<file path="src/rtl/sig_bus_arbiter.sv">
// -----------------------------------------------------------------------------
// sig_bus_arbiter
//
// Round-robin arbiter that shares one registered WIDTH-bit data path among
// N_REQ producers. A grant stays with one producer for at most MAX_BURST
// accepted beats, then rotates. Beats leave on a single registered output
// stream with a valid/ready handshake. Full throughput of one beat per cycle
// is possible because a new beat may be taken in the same cycle the previous
// one is consumed.
//
// Ports:
//   clk        in   clock, all logic on posedge
//   rst        in   synchronous reset, active-high, highest priority
//   req        in   [N_REQ]        per-requester request, held until accepted
//   req_data   in   [N_REQ*WIDTH]  slice i = req_data[i*WIDTH +: WIDTH]
//   gnt        out  [N_REQ]        registered one-hot grant, zero when idle
//   accept     out  [N_REQ]        combinational one-hot "beat taken" pulse
//   out_data   out  [WIDTH]        registered output data
//   out_valid  out                 out_data holds an unconsumed beat
//   out_ready  in                  consumer takes out_data when out_valid=1
// -----------------------------------------------------------------------------

// Invariant monitor: grant is zero/one-hot, accept is inside grant, and the
// burst counter never passes its limit.
module sig_bus_arbiter_chk #(
  parameter int N_REQ     = 4,
  parameter int MAX_BURST = 4
) (
  input logic             clk,
  input logic             rst,
  input logic [N_REQ-1:0] gnt,
  input logic [N_REQ-1:0] accept,
  input logic [3:0]       beat_cnt
);

  a_gnt_onehot0: assert property (@(posedge clk) disable iff (rst) $onehot0(gnt));

  a_accept_in_gnt: assert property (@(posedge clk) disable iff (rst)
    (accept & ~gnt) == '0);

  a_beat_bound: assert property (@(posedge clk) disable iff (rst)
    beat_cnt <= 4'(MAX_BURST));

endmodule

module sig_bus_arbiter #(
  parameter int N_REQ     = 4,
  parameter int WIDTH     = 8,
  parameter int MAX_BURST = 4
) (
  input  logic                   clk,
  input  logic                   rst,
  input  logic [N_REQ-1:0]       req,
  input  logic [N_REQ*WIDTH-1:0] req_data,
  output logic [N_REQ-1:0]       gnt,
  output logic [N_REQ-1:0]       accept,
  output logic [WIDTH-1:0]       out_data,
  output logic                   out_valid,
  input  logic                   out_ready
);

  localparam int IDX_W = (N_REQ > 1) ? $clog2(N_REQ) : 1;

  typedef enum logic [0:0] {
    IDLE  = 1'b0,
    GRANT = 1'b1
  } state_t;

  // Round-robin pick: first requester found scanning upward from lw+1,
  // wrapping modulo N_REQ. lw itself is checked last, so a lone requester
  // that just finished its burst is picked again.
  function automatic logic [IDX_W-1:0] rr_pick(input logic [N_REQ-1:0] r,
                                                input logic [IDX_W-1:0] lw);
    logic [IDX_W-1:0] pick;
    logic [IDX_W-1:0] cand;
    logic             found;
    pick  = lw;
    found = 1'b0;
    for (int k = 1; k <= N_REQ; k++) begin
      cand = IDX_W'((int'(lw) + k) % N_REQ);
      if (!found && r[cand]) begin
        pick  = cand;
        found = 1'b1;
      end
    end
    return pick;
  endfunction

  // Index to one-hot grant vector.
  function automatic logic [N_REQ-1:0] to_onehot(input logic [IDX_W-1:0] idx);
    logic [N_REQ-1:0] oh;
    oh      = '0;
    oh[idx] = 1'b1;
    return oh;
  endfunction

  state_t             state_r;
  state_t             state_nxt_s;
  logic [N_REQ-1:0]   gnt_r;
  logic [N_REQ-1:0]   gnt_nxt_s;
  logic [IDX_W-1:0]   last_winner_r;
  logic [IDX_W-1:0]   last_winner_nxt_s;
  logic [3:0]         beat_cnt_r;
  logic [3:0]         beat_cnt_nxt_s;
  logic [WIDTH-1:0]   out_data_r;
  logic               out_valid_r;

  logic               slot_free_s;
  logic [N_REQ-1:0]   accept_s;
  logic               any_req_s;
  logic               any_accept_s;
  logic               granted_req_s;
  logic [IDX_W-1:0]   pick_s;
  logic [3:0]         beat_inc_s;
  logic               burst_done_s;
  logic               release_s;
  logic [WIDTH-1:0]   acc_data_s;

  // The output register can take a beat when empty or being drained now.
  assign slot_free_s   = ~out_valid_r | out_ready;
  assign accept_s      = gnt_r & req & {N_REQ{slot_free_s & ~rst}};
  assign any_req_s     = |req;
  assign any_accept_s  = |accept_s;
  assign granted_req_s = |(gnt_r & req);
  assign pick_s        = rr_pick(req, last_winner_r);
  assign beat_inc_s    = beat_cnt_r + {3'b000, any_accept_s};
  assign burst_done_s  = any_accept_s & (beat_inc_s == 4'(MAX_BURST));
  // Grant holder withdrew, or this accept used up its burst allowance.
  assign release_s     = ~granted_req_s | burst_done_s;

  // Select the accepted slice; accept is one-hot so an AND-OR mux suffices.
  always_comb begin
    acc_data_s = '0;
    for (int i = 0; i < N_REQ; i++) begin
      acc_data_s = acc_data_s | (req_data[i*WIDTH +: WIDTH] & {WIDTH{accept_s[i]}});
    end
  end

  // Arbitration FSM next-state: grant, last winner and burst counter.
  always_comb begin
    state_nxt_s       = state_r;
    gnt_nxt_s         = gnt_r;
    last_winner_nxt_s = last_winner_r;
    beat_cnt_nxt_s    = beat_cnt_r;
    case (state_r)
      IDLE: begin
        if (any_req_s) begin
          gnt_nxt_s         = to_onehot(pick_s);
          last_winner_nxt_s = pick_s;
          beat_cnt_nxt_s    = 4'd0;
          state_nxt_s       = GRANT;
        end else begin
          gnt_nxt_s   = '0;
          state_nxt_s = IDLE;
        end
      end
      GRANT: begin
        if (release_s) begin
          // Re-arbitrate on the releasing edge; last_winner already holds
          // the outgoing grantee so it naturally gets lowest priority.
          if (any_req_s) begin
            gnt_nxt_s         = to_onehot(pick_s);
            last_winner_nxt_s = pick_s;
            beat_cnt_nxt_s    = 4'd0;
            state_nxt_s       = GRANT;
          end else begin
            gnt_nxt_s      = '0;
            beat_cnt_nxt_s = 4'd0;
            state_nxt_s    = IDLE;
          end
        end else begin
          beat_cnt_nxt_s = beat_inc_s;
        end
      end
      default: begin
        gnt_nxt_s      = '0;
        beat_cnt_nxt_s = 4'd0;
        state_nxt_s    = IDLE;
      end
    endcase
  end

  // Arbitration FSM state registers.
  always_ff @(posedge clk) begin
    if (rst) begin
      state_r       <= IDLE;
      gnt_r         <= '0;
      last_winner_r <= IDX_W'(N_REQ - 1);
      beat_cnt_r    <= 4'd0;
    end else begin
      state_r       <= state_nxt_s;
      gnt_r         <= gnt_nxt_s;
      last_winner_r <= last_winner_nxt_s;
      beat_cnt_r    <= beat_cnt_nxt_s;
    end
  end

  // Output stage: load on accept, clear valid when drained, else hold.
  always_ff @(posedge clk) begin
    if (rst) begin
      out_data_r  <= '0;
      out_valid_r <= 1'b0;
    end else if (any_accept_s) begin
      out_data_r  <= acc_data_s;
      out_valid_r <= 1'b1;
    end else if (out_ready && out_valid_r) begin
      out_data_r  <= out_data_r;
      out_valid_r <= 1'b0;
    end else begin
      out_data_r  <= out_data_r;
      out_valid_r <= out_valid_r;
    end
  end

  assign gnt       = gnt_r;
  assign accept    = accept_s;
  assign out_data  = out_data_r;
  assign out_valid = out_valid_r;

  sig_bus_arbiter_chk #(
    .N_REQ     (N_REQ),
    .MAX_BURST (MAX_BURST)
  ) u_chk (
    .clk      (clk),
    .rst      (rst),
    .gnt      (gnt_r),
    .accept   (accept_s),
    .beat_cnt (beat_cnt_r)
  );

endmodule
</file>
<file path="config.mk">
export PLATFORM = ihp-sg13g2
export DESIGN_NAME = sig_bus_arbiter
export DESIGN_NICKNAME = d
export VERILOG_FILES = /design/src/rtl/sig_bus_arbiter.sv
export SDC_FILE = /design/constraint.sdc
export NUM_CORES = 1
export LEC_CHECK = 0
export ABC_AREA = 1
export BUFFER_PORTS_ARGS = -buffer_cell sg13g2_buf_1
export CORE_MARGIN = 30
export CORE_UTILIZATION = 50
export CTS_CLUSTER_SIZE = 7
export DETAILED_ROUTE_END_ITERATION = 7
export PLACE_DENSITY = 0.89
export SKIP_LAST_GASP = 1
export SLEW_MARGIN = 20
export SYNTH_ARGS = -nofsm -noshare
export SYNTH_HDL_FRONTEND = slang
export SYNTH_HIERARCHICAL = 1
export SYNTH_SLANG_ARGS = --single-unit
</file>
<file path="constraint.sdc">
create_clock -name clk -period 1.6 [get_ports clk]
set_clock_uncertainty 0.2 [all_clocks]
set_input_delay 0.08 -clock clk [delete_from_list [all_inputs] [get_ports clk]]
set_output_delay 0.08 -clock clk [all_outputs]
set_load 0.02 [all_outputs]
</file>
* After elaboration in Yosys (flattened, before gate mapping)
Cells that the tools add are included.
** Storage, ports and cells
- Input bits :: 39
- Output and inout port bits :: 17
- Register bits :: 20
- Logic and storage cells :: 80
** Operators by class
- Reduce and logical (&&, ||, !) cells :: 12
- Mux-type cells :: 31
- Eq/ne operators :: 3
- Bitwise gates (word level) :: 17
- $lt $le $gt $ge :: 6
- $add $sub $neg :: 5
** Operators by type and width (count)
- $and A8 B8 Y8 :: 4
- $or A8 B8 Y8 :: 3
- $mux W4 :: 4
- $pmux W4 S2 :: 2
- $lt A2 B3 Y1 const B :: 5
- $mux W1 :: 12
- $mux W2 :: 6
- $reduce_or A4 Y1 :: 3
- $and A4 B4 Y4 :: 2
- $bmux W1 S2 :: 4
- $logic_and A1 B1 Y1 :: 5
- $add A2 B1 Y2 const B :: 2
- $add A2 B2 Y2 const B :: 2
- $add A4 B1 Y4 :: 1
- $eq A4 B3 Y1 const B :: 1
- $not A1 Y1 :: 4
- $pmux W2 S2 :: 1
- $logic_not A1 Y1 :: 3
- $and A1 B1 Y1 :: 2
- $demux W1 S2 :: 1
- $ge A2 B1 Y1 const B :: 1
- $ne A2 B1 Y1 const B :: 1
- $ne A2 B2 Y1 const B :: 1
- $or A1 B1 Y1 :: 2
- other kinds (2) :: 2

* Depth between registers and ports, before layout
Gate-level depths: netlist (run 1).
- Depth after elaboration :: 20
- Mapped depth :: 12
- Depth with buffers taken out :: 11

* Least setup slack after synthesis (run 1)
No wires, ideal clock.
- Path kind :: reg2reg
- Start point :: reg gnt_r[3] (netlist: gnt[3])
- End point :: reg gnt_r[1] (netlist: gnt[1])
- Setup time :: 0.122 ns
- Arrival :: 0.922 ns
- Path buffers :: 0
- Stages on the path, launching flop included :: 12
- Period minus slack after synthesis :: 1.244 ns
- Setup slack :: 0.356 ns
- Cell sequence :: dfrbpq_1 nand2_1 nand3_1 nor2b_2 nor2b_1 o21ai_1 inv_2 nor2_2 inv_1 nor2_2 nand2_1 a21oi_1
** On the way
- Cells in the longest elaborated chain, start to end :: 8
- Elaborated cells between the ends (all ways) :: 10
- Those cells by class :: add/sub: 1; eq/ne: 2; bitwise: 5; reduce/logical: 2
** RTL lines
- start: declaration :: RTL line 99 : logic [N_REQ-1:0] gnt_r;
- start signal: assignment :: RTL line 192 : gnt_r <= gnt_nxt_s;
- $and A4 B4 Y4 (*) :: RTL line 121, 124
- $and A4 B4 Y4 :: RTL line 121 : assign accept_s = gnt_r & req & {N_REQ{slot_free_s & ~rst}};
- $reduce_or A4 Y1 :: RTL line 123 : assign any_accept_s = |accept_s;
- $add A4 B1 Y4 :: RTL line 126 : assign beat_inc_s = beat_cnt_r + {3'b000, any_accept_s};
- $eq A4 B3 Y1 :: RTL line 127 : assign burst_done_s = any_accept_s & (beat_inc_s == 4'(MAX_BURST));
- $and A1 B1 Y1 :: RTL line 127
- $or A1 B1 Y1 (*) :: RTL line 129 : assign release_s = ~granted_req_s | burst_done_s;
- $ne A2 B1 Y1 (no source line) (*)
Every way passes the cells marked *; elsewhere a longest branch is shown, timed or not.
A chain may end at the register's enable or synchronous reset.

* Worst setup path after layout (run 1)
- Start point :: reg last_winner_r[0]
- End point :: reg gnt_r[0] (netlist: gnt[0])
** On the way
- Cells in the longest elaborated chain, start to end :: 20
- Elaborated cells between the ends (all ways) :: 33
- Those cells by class :: add/sub: 4; order compare: 2; mux: 20; reduce/logical: 7
** RTL lines
- start: declaration :: RTL line 101 : logic [IDX_W-1:0] last_winner_r;
- start signal: assignment :: RTL line 188 : last_winner_r <= IDX_W'(N_REQ - 1);
- start signal: assignment :: RTL line 193 : last_winner_r <= last_winner_nxt_s;
- $add A2 B1 Y2 :: RTL line 80 : cand = IDX_W'((int'(lw) + k) % N_REQ);
- $bmux W1 S2 :: RTL line 81 : if (!found && r[cand]) begin
- $mux W1 (not written as such) :: RTL line 81
- $mux W1 :: RTL line 81
- $logic_not A1 Y1 :: RTL line 81
- $logic_and A1 B1 Y1 :: RTL line 81
- $mux W1 :: RTL line 81
- $logic_not A1 Y1 :: RTL line 81
- [4 not listed]
- $mux W2 (*) :: RTL line 81
- $lt A2 B3 Y1 (not written as such) / $ge A2 B1 Y1 (equally long branches) :: RTL line 93 : oh[idx] = 1'b1;
- $logic_and A1 B1 Y1 (not written as such) :: RTL line 93
- $mux W1 (not written as such) :: RTL line 93
- $demux W1 S2 (*) :: RTL line 93
- $mux W4 (*) :: RTL line 147, 161
- $mux W4 :: RTL line 158 : if (release_s) begin
- $pmux W4 S2 (*) :: RTL line 145 : case (state_r)
Every way passes the cells marked *; elsewhere a longest branch is shown, timed or not. The select of a mux whose other input is x is not followed.

==> impl_metrics.ini, run 1 <==
[clock_network]
h-tree-depth = 2
clk_pin_slew_worst_paths_ps = 80
numCtsBuffers = 5
cts_buffer_depth = 2
root_buffer = buf_2
insertion_delay_ps = 210
numClockSinks = 20
cts_tree = built

[worst_setup_path]
rr_worst_depth = 10
required_ps = 1470
cp.arrival_ps = 1560
start_kind = flop
r2r_setup_slack_ps = -90
criticalPathCategory = reg -> reg
endpoint_kind = flop
reg2reg_from = last_winner_r[0]
cp_max_fo = 8
r2r_end = gnt[0]

[grt]
gr-total-overflow = 0
grt_pass1_wl_um = 13100
antenna_found_initial = 0
grt_max_degree = 9
grt_pass1_vias = 1756
track_usage = 0.0765

[pwr]
peakVddDrop_v = 0.00690
p_per_area_nw_per_um2 = 555
p_leak_nw = 82.4
p_total_mw = 1.97

[sta]
hold_viol = 1
drv_fanout = 0
rsz0062_at_grt = true
holdWs_ps = -33.0
setup_tns_ps = -228
drv_slew = 0
setup_ws_ps = -87.0
fin_crit_ps = 1690
worstMarginPinSlew_ps = 342
finalSetupViolCount = 6
fin_crit_sh = 1.05
slew_headroom = 0.864
fmaxAchievable_mhz = 593

[synth]
synth-seq-cells = 20
syn-instance-count = 164
syn_area_per_cell_um2 = 13.7
yosysWarnings = 3
synth_cell_type_count = 23
yosysSeqAreaShare = 0.435
syn-cell-area_um2 = 2250

[drt]
vias_per_cell = 6.80
drtPass1Iterations = 5
drc_errors = 0
wl_um = 10200
drtIter0Drc = 292
routedWlPerCell_um = 34.7
num_vias = 1991
antenna_left = 0

[floorplan]
start_util = 0.526
pin_count = 56
die_h_um = 127
n_tap_cell = 0
core_area_um2 = 4290
rows = 17
dieArea_um2 = 16200
die_width_um = 127

[min_path]
min_to = out_data[7]
hold_class = in -> reg
worstHoldStart = req_data[23]
whs_path_depth = 3

[final_layout]
final_area_um2 = 3550
fin_cells = 293
drive_gt1_frac = 0.119
nets = 334
mostFrequentLayoutCells = buf_1 (69), dlygate4sd3_1 (34), nand3_1 (25)
diodes = 0
mostFrequentLayoutCell = buf_1
syn_to_final_growth_pct = 57.6

[run_status]
failed_checks = negative hold slack, negative setup slack
status = finished, violations left

[place]
port_buffers = 55
place_hpwl_um = 4920
place_area_um2 = 2790
gp_congestion = 0.567
place_inst = 242

[job]
cap_viol_max_count = 0
## worst max path at each step
stage          slack, ps  cells past startpoint          endpoint        startpoint
4_1_cts               40                      7       out_data[4]         out_valid
5_1_grt             -130                     10            gnt[0]  last_winner_r[0]
2_1_floorplan        360                     11            gnt[1]            gnt[3]
6_report             -90                     10            gnt[0]  last_winner_r[0]
3_3_place_gp         170                     10            gnt[3]  last_winner_r[0]
3_5_place_dp         150                     10  last_winner_r[0]  last_winner_r[0]
## cells in the mapped netlist
cell type | count | share of area
nand3_1 | 25 | 0.10
nor2_1 | 22 | 0.071
buf_8 | 2 | 0.021
nand2_2 | 3 | 0.014
nor2b_1 | 3 | 0.012
nor3_1 | 5 | 0.020
nor2b_2 | 1 | 0.0056
a21oi_2 | 1 | 0.0064
tiehi | 1 | 0.0032
nand2b_1 | 4 | 0.016
xor2_1 | 1 | 0.0064
nor2_2 | 4 | 0.019
a21oi_1 | 7 | 0.028
inv_1 | 13 | 0.031
inv_2 | 2 | 0.0064
o21ai_1 | 4 | 0.016
buf_1 | 1 | 0.0032
dfrbpq_1 | 20 | 0.43
nor4_1 | 1 | 0.0048
nand2_1 | 24 | 0.077
xnor2_1 | 3 | 0.019
a22oi_1 | 16 | 0.077
inv_4 | 1 | 0.0048
## state kept, by name, indices dropped and copies added, names as in the netlist
signal         flops
last_winner_r      2
out_data           8
state_r            1
gnt                4
out_valid          1
beat_cnt_r         4
## worst max-delay path, stage by stage, from the launching register on
cell and delay [ps]:
dfrbpq_2 220, buf_8 90, xor2_1 180, nor2_2 80, nor2_2 150, nand3_1 220, inv_2 80, nand2_1 80
nand2_2 60, nand3_1 100, a21oi_1 100
## area by class of cell
class	count	area (um^2)
inverters	16	102
repair buffers	108	1130
flip-flops and latches	20	983
clock buffers	5	45.4
multi-input cells	124	1150
tie cells	20	145
fillers	127	735
## power breakdown
| part | switching (mW) | internal (mW) |
|---|---|---|
| Clock | 0.124 | 0.0628 |
| Combinational | 0.581 | 0.342 |
| Sequential | 0.0581 | 0.803 |
| Total | 0.763 | 1.21 |
## through the flow
stage | util | hold WS (ps) | worst slack [ps]
3_3_place_gp | 0.650 | 81.6 | 168
5_1_grt | 0.829 | 24.4 | -128
3_5_place_dp | 0.650 | 82.8 | 152
2_1_floorplan | - | -67.3 | 356
4_1_cts | 0.802 | 112 | 38.5
6_report | 0.829 | -33.0 | -87.0
## routing by layer
metal   vias up  GRT usage  wire length, um
Metal5        -          0               49
Metal4       10     0.0236             1890
Metal3      260      0.102             3860
Metal2      914      0.195             4360
Metal1      807          -                -
## kinds of logic after synthesis
kind of cell    Yosys count  share of synthesized area
simple gates             92                      0.341
compound gates           28                      0.128
flops                    20                      0.435
buf+inv                  19                     0.0668
xor+xnor                  4                     0.0258
other cells               1                    0.00322
## what timing repair did
item                                   4_1_cts  5_1_grt
setup endpoints to repair                    0       13
endpoints found under the hold margin       15        0
hold buffers                                37        0
setup buffers                                0       12
resized for setup                            0       21
Note: power is estimated with default switching activity, not from simulation.
==> run 2: changes to the inputs <==
==> constraint.sdc (replaced) <==
create_clock -name clk -period 1.8 [get_ports clk]
set_clock_uncertainty 0.2 [all_clocks]
set_input_delay 0.09 -clock clk [delete_from_list [all_inputs] [get_ports clk]]
set_output_delay 0.09 -clock clk [all_outputs]
set_load 0.02 [all_outputs]
==> impl_metrics.ini, run 2 (synthesis results as in run 1) <==
[final_layout]
syn_to_final_growth_pct = 49.5
diodes = 0
nets = 320
fill_cells = 147
largest_reg_flops = 8
regArea_um2 = 980
multi_input_area_um2 = 1120
mostFrequentLayoutCell = buf_1
fin_cells = 279
mostFrequentLayoutCells = buf_1 (60), dlygate4sd3_1 (33), nand3_1 (25)
drive_gt1_frac = 0.0681

[grt]
grt_max_degree = 9
track_usage = 0.0739
grt_pass1_vias = 1685
antenna_found_initial = 0
gr-total-overflow = 0
grt_pass1_wl_um = 12400

[drt]
routedWlPerCell_um = 30.8
drtPass1Iterations = 4
drt-metal2-wl_um = 3830
drc_errors = 0
wl_metal4_um = 1450
num_vias = 1722
antenna_left = 0
vias_per_cell = 6.17
drtIter0Drc = 189
dr_wl_metal3_um = 3270
top_layer_used = Metal5
wl_um = 8590

[floorplan]
die_h_um = 127
die_width_um = 127
core_area_um2 = 4290
start_util = 0.526
rows = 17
pin_count = 56
dieArea_um2 = 16200
n_tap_cell = 0

[worst_setup_path]
required_ps = 1690
r2r_setup_slack_ps = 40
cp.arrival_ps = 1650
crit_end = out_data[6]
criticalPathCategory = reg -> reg
endpoint_kind = flop
rr_worst_depth = 7
crit_path_start = out_valid
cp_max_fo = 6
start_kind = flop
r2r_end = out_data[6]
reg2reg_from = out_valid

[pwr]
p_per_area_nw_per_um2 = 471
p_leak_nw = 89.5
peakVddDrop_v = 0.00626
p_total_mw = 1.59

[run_status]
status = finished, final reports clean

[clock_network]
root_buffer = buf_2
cts_buffer_depth = 2
clk_pin_slew_worst_paths_ps = 70
numCtsBuffers = 5
cts_setup_buffers = 0
cts_tree = built
insertion_delay_ps = 200
h-tree-depth = 2
numClockSinks = 20

[sta]
fmaxAchievable_mhz = 569
fin_crit_sh = 0.977
fin_crit_ps = 1760
drv_slew = 0
drv_fanout = 0
slew_headroom = 0.877
finalSetupViolCount = 0
worstMarginPinSlew_ps = 308
rsz0062_at_grt = true
hold_viol = 0

[place]
place_inst = 241
port_buffers = 55
gp_congestion = 0.568
place_hpwl_um = 4930

[min_path]
hold_class = in -> reg

[job]
cap_viol_max_count = 0
run 2: cell types whose count changed in the layout (fill, tap and decap cells not counted), moves of 2 or more:
cell	delta
buf_1	-9
nor2_1	+4
nor2_2	-4
inv_1	+3
inv_2	-3
nand2_1	+3
nand2_2	-3
dfrbpq_1	+2
dfrbpq_2	-2
run 2: power by group:
group | switching, mW | internal (mW)
registers | 0.0452 | 0.712
clock network | 0.0970 | 0.0554
logic | 0.425 | 0.251
total | 0.567 | 1.02
run 2: layout make-up:
| class | count | share of cell area |
|---|---|---|
| Multi-Input combinational cell | 124 | 0.332 |
| Timing Repair Buffer | 94 | 0.292 |
| Sequential cell | 20 | 0.291 |
| Tie cell | 20 | 0.0431 |
| Inverter | 16 | 0.0285 |
| Clock buffer | 5 | 0.0135 |
run 2: stage by stage:
step	worst slack, ps	cell area (um^2)	utilization	hold WS (ps)	TNS [ps]
final	41.3	3370	0.786	14.8	0
after global routing	-29.1	3370	0.786	36.4	-29.1
after CTS	42.2	3360	0.785	8.00	0
after detailed placement	275	2780	0.648	92.7	0
after global placement	306	2780	0.648	91.3	0
after floorplan	556	2390	-	-57.3	0
run 2: what timing repair did:
action                                 CTS  global route
resized for setup                        0             2
hold buffers                            33             0
setup endpoints to repair                0             4
endpoints found under the hold margin   15             0
run 2: how the worst min path moves through the flow:
stage                 startpoint       endpoint  slack (ps)  cells past startpoint
floorplan                    rst         gnt[0]         -60                      1
global placement    req_data[12]    out_data[4]          90                      3
detailed placement   req_data[8]    out_data[0]          90                      3
CTS                       req[2]        state_r           8                      3
global route                 rst  beat_cnt_r[2]          40                      4
finish                       rst  beat_cnt_r[2]          10                      4
run 2: worst max-delay path: stages, from the launching register on:
cell           delay, ps
dfrbpq_1             180
nand2b_1              60
nand2_2              120
nor2_2               180
a22oi_1              100
dlygate4sd3_1        400
nand3_1               40
dlygate4sd3_1        370
run 2: layer usage:
layer / track usage / vias up
Metal1: - / 780
Metal2: 0.187 / 736
Metal3: 0.100 / 201
Metal4: 0.0210 / 5
Metal5: 0 / -
==> run 3: changes to the inputs <==
--- a/config.mk
+++ b/config.mk
@@ -9,12 +9,12 @@
 export BUFFER_PORTS_ARGS = -buffer_cell sg13g2_buf_1
 export CORE_MARGIN = 30
 export CORE_UTILIZATION = 50
+export CTS_CLUSTER_DIAMETER = 120
 export CTS_CLUSTER_SIZE = 7
 export DETAILED_ROUTE_END_ITERATION = 7
-export PLACE_DENSITY = 0.89
+export PLACE_DENSITY = 0.84
 export SKIP_LAST_GASP = 1
 export SLEW_MARGIN = 20
 export SYNTH_ARGS = -nofsm -noshare
 export SYNTH_HDL_FRONTEND = slang
-export SYNTH_HIERARCHICAL = 1
 export SYNTH_SLANG_ARGS = --single-unit
==> impl_metrics.ini, run 3 <==
[drt]
routedWlPerCell_um = 28.2
wl_um = 8190
drc_errors = 0
antenna_left = 0
num_vias = 1680
drtPass1Iterations = 4
drtIter0Drc = 109
vias_per_cell = 5.79

[grt]
track_usage = 0.0630
grt_pass1_wl_um = 11000
grt_max_degree = 9
grt_pass1_vias = 1610
antenna_found_initial = 0
gr-total-overflow = 0

[sta]
finalSetupViolCount = 1
fin_crit_ps = 1800
setup_tns_ps = -1.23
worstMarginPinSlew_ps = 305
drv_fanout = 0
drv_slew = 0
setup_ws_ps = -1.23
fmaxAchievable_mhz = 555
slew_headroom = 0.878
fin_crit_sh = 1.00
holdWs_ps = 31.3
hold_viol = 0

[pwr]
p_leak_nw = 84.7
switching_share = 0.345
power_frac_seq = 0.475
peakVddDrop_v = 0.00665
p_per_area_nw_per_um2 = 458
p_int_mw = 1.04
p_switching_mw = 0.549
p_clk_frac = 0.093
pwr-share-comb = 0.432

[floorplan]
die_width_um = 127
die_h_um = 127
rows = 17
start_util = 0.526
core_area_um2 = 4290
pin_count = 56
n_tap_cell = 0
dieArea_um2 = 16200

[synth]
yosys-top-cells-count = nand3_1 (25), nand2_1 (24), nor2_1 (22), dfrbpq_1 (20), a22oi_1 (16)
synth_top_area_frac = 0.435
syn_area_per_cell_um2 = 13.7
yosys.area.top_type = dfrbpq_1
synth-seq-cells = 20
synthFlopType = dfrbpq_1
yosysWarnings = 1
yosysMostFrequentCell = nand3_1
syn-instance-count = 164
syn-cell-area_um2 = 2250
synth_cell_type_count = 23
synthTopCellsByArea = dfrbpq_1 (43%), nand3_1 (10%), nand2_1 (7.7%)
yosysSeqAreaShare = 0.435

[place]
port_buffers = 55
gp_congestion = 0.559
preCtsSetupSlack_ps = 251
place_hpwl_um = 5060

[worst_setup_path]
criticalPathCategory = in -> reg
start_kind = input pin
cp.arrival_ps = 1680
required_ps = 1680
endpoint_kind = flop
cp_max_fo = 5

[run_status]
status = finished, violations left
failed_checks = negative setup slack

[clock_network]
h-tree-depth = 2
insertion_delay_ps = 190
root_buffer = buf_2
numClockSinks = 20
clk_pin_slew_worst_paths_ps = 60
numCtsBuffers = 5
cts_tree = built
cts_buffer_depth = 2

[final_layout]
fill_cells = 142
diodes = 0
drive_gt1_frac = 0.0897
nets = 331
final_util = 0.810
largest_reg_flops = 8
mostFrequentLayoutCell = buf_1
syn_to_final_growth_pct = 54.0
mostFrequentLayoutCells = buf_1 (72), dlygate4sd3_1 (31), nand3_1 (25)

[min_path]
hold_class = in -> reg

[job]
cap_viol_max_count = 0
-- run 3: cell counts after synthesis --
Identical to the previous run, type by type.
-- run 3: cells by family after synthesis --
| logic type | after synthesis | share of synthesized area |
|---|---|---|
| XOR/XNOR | 4 | 0.0258 |
| other | 1 | 0.00322 |
| AO/OA/AOI/OAI | 28 | 0.128 |
| AND/OR/NAND/NOR | 92 | 0.341 |
| buffers and inverters | 19 | 0.0668 |
| flip-flops | 20 | 0.435 |
-- run 3: worst paths after layout --
check	from	to	slack, ps	cells past startpoint
max	req[3]	out_data[4]	-1	11
min	req[2]	state_r	30	3
max reg2reg	out_valid	out_data[5]	70	8
min reg2reg	out_data[6]	out_data[6]	130	2
-- run 3: power groups by stage --
stage / clock network (mW) / logic [mW] / registers, mW
after floorplan: 0 / 0.423 / 0.779
after global placement: 0 / 0.552 / 0.761
after detailed placement: 0 / 0.556 / 0.761
after CTS: 0.151 / 0.616 / 0.751
after global routing: 0.163 / 0.750 / 0.760
final: 0.148 / 0.687 / 0.755
-- run 3: area by class of cell --
cell class                 count  area [um^2]  share of cell area
timing repair buffer         105         1070               0.307
inverter                      16         98.0              0.0282
tie                           20          145              0.0418
sequential                    20          982               0.283
clock buffer                   5         45.4              0.0131
multi-input combinational    124         1130               0.327
-- run 3: per-layer routing --
metal	GRT usage	vias to the layer above	wire, um
Metal5	0	-	0
Metal4	0.0129	0	892
Metal3	0.0871	125	2990
Metal2	0.162	753	4310
Metal1	-	802	-
-- run 3: worst max-delay path, stage by stage --
cell and delay (ps):
dlygate4sd3_1 360, buf_1 110, nand2_1 90, nand3_1 150
nor2b_2 130, nor2_2 90, inv_2 70, buf_4 110
nand3_1 70, nand3_1 40, dlygate4sd3_1 370
-- run 3: metrics by stage --
stage,cells,area (um^2),power (mW)
2_1_floorplan,183,2390,1.20
3_3_place_gp,241,2780,1.31
3_5_place_dp,241,2780,1.32
4_1_cts,279,3360,1.52
5_1_grt,290,3470,1.67
6_report,290,3470,1.59
-- run 3: timing repair --
action / CTS / global route
hold buffers: 33 / 0
setup buffers: 0 / 13
resized for setup: 0 / 8
endpoints found under the setup margin: 0 / 4
endpoints found under the hold margin: 15 / 0
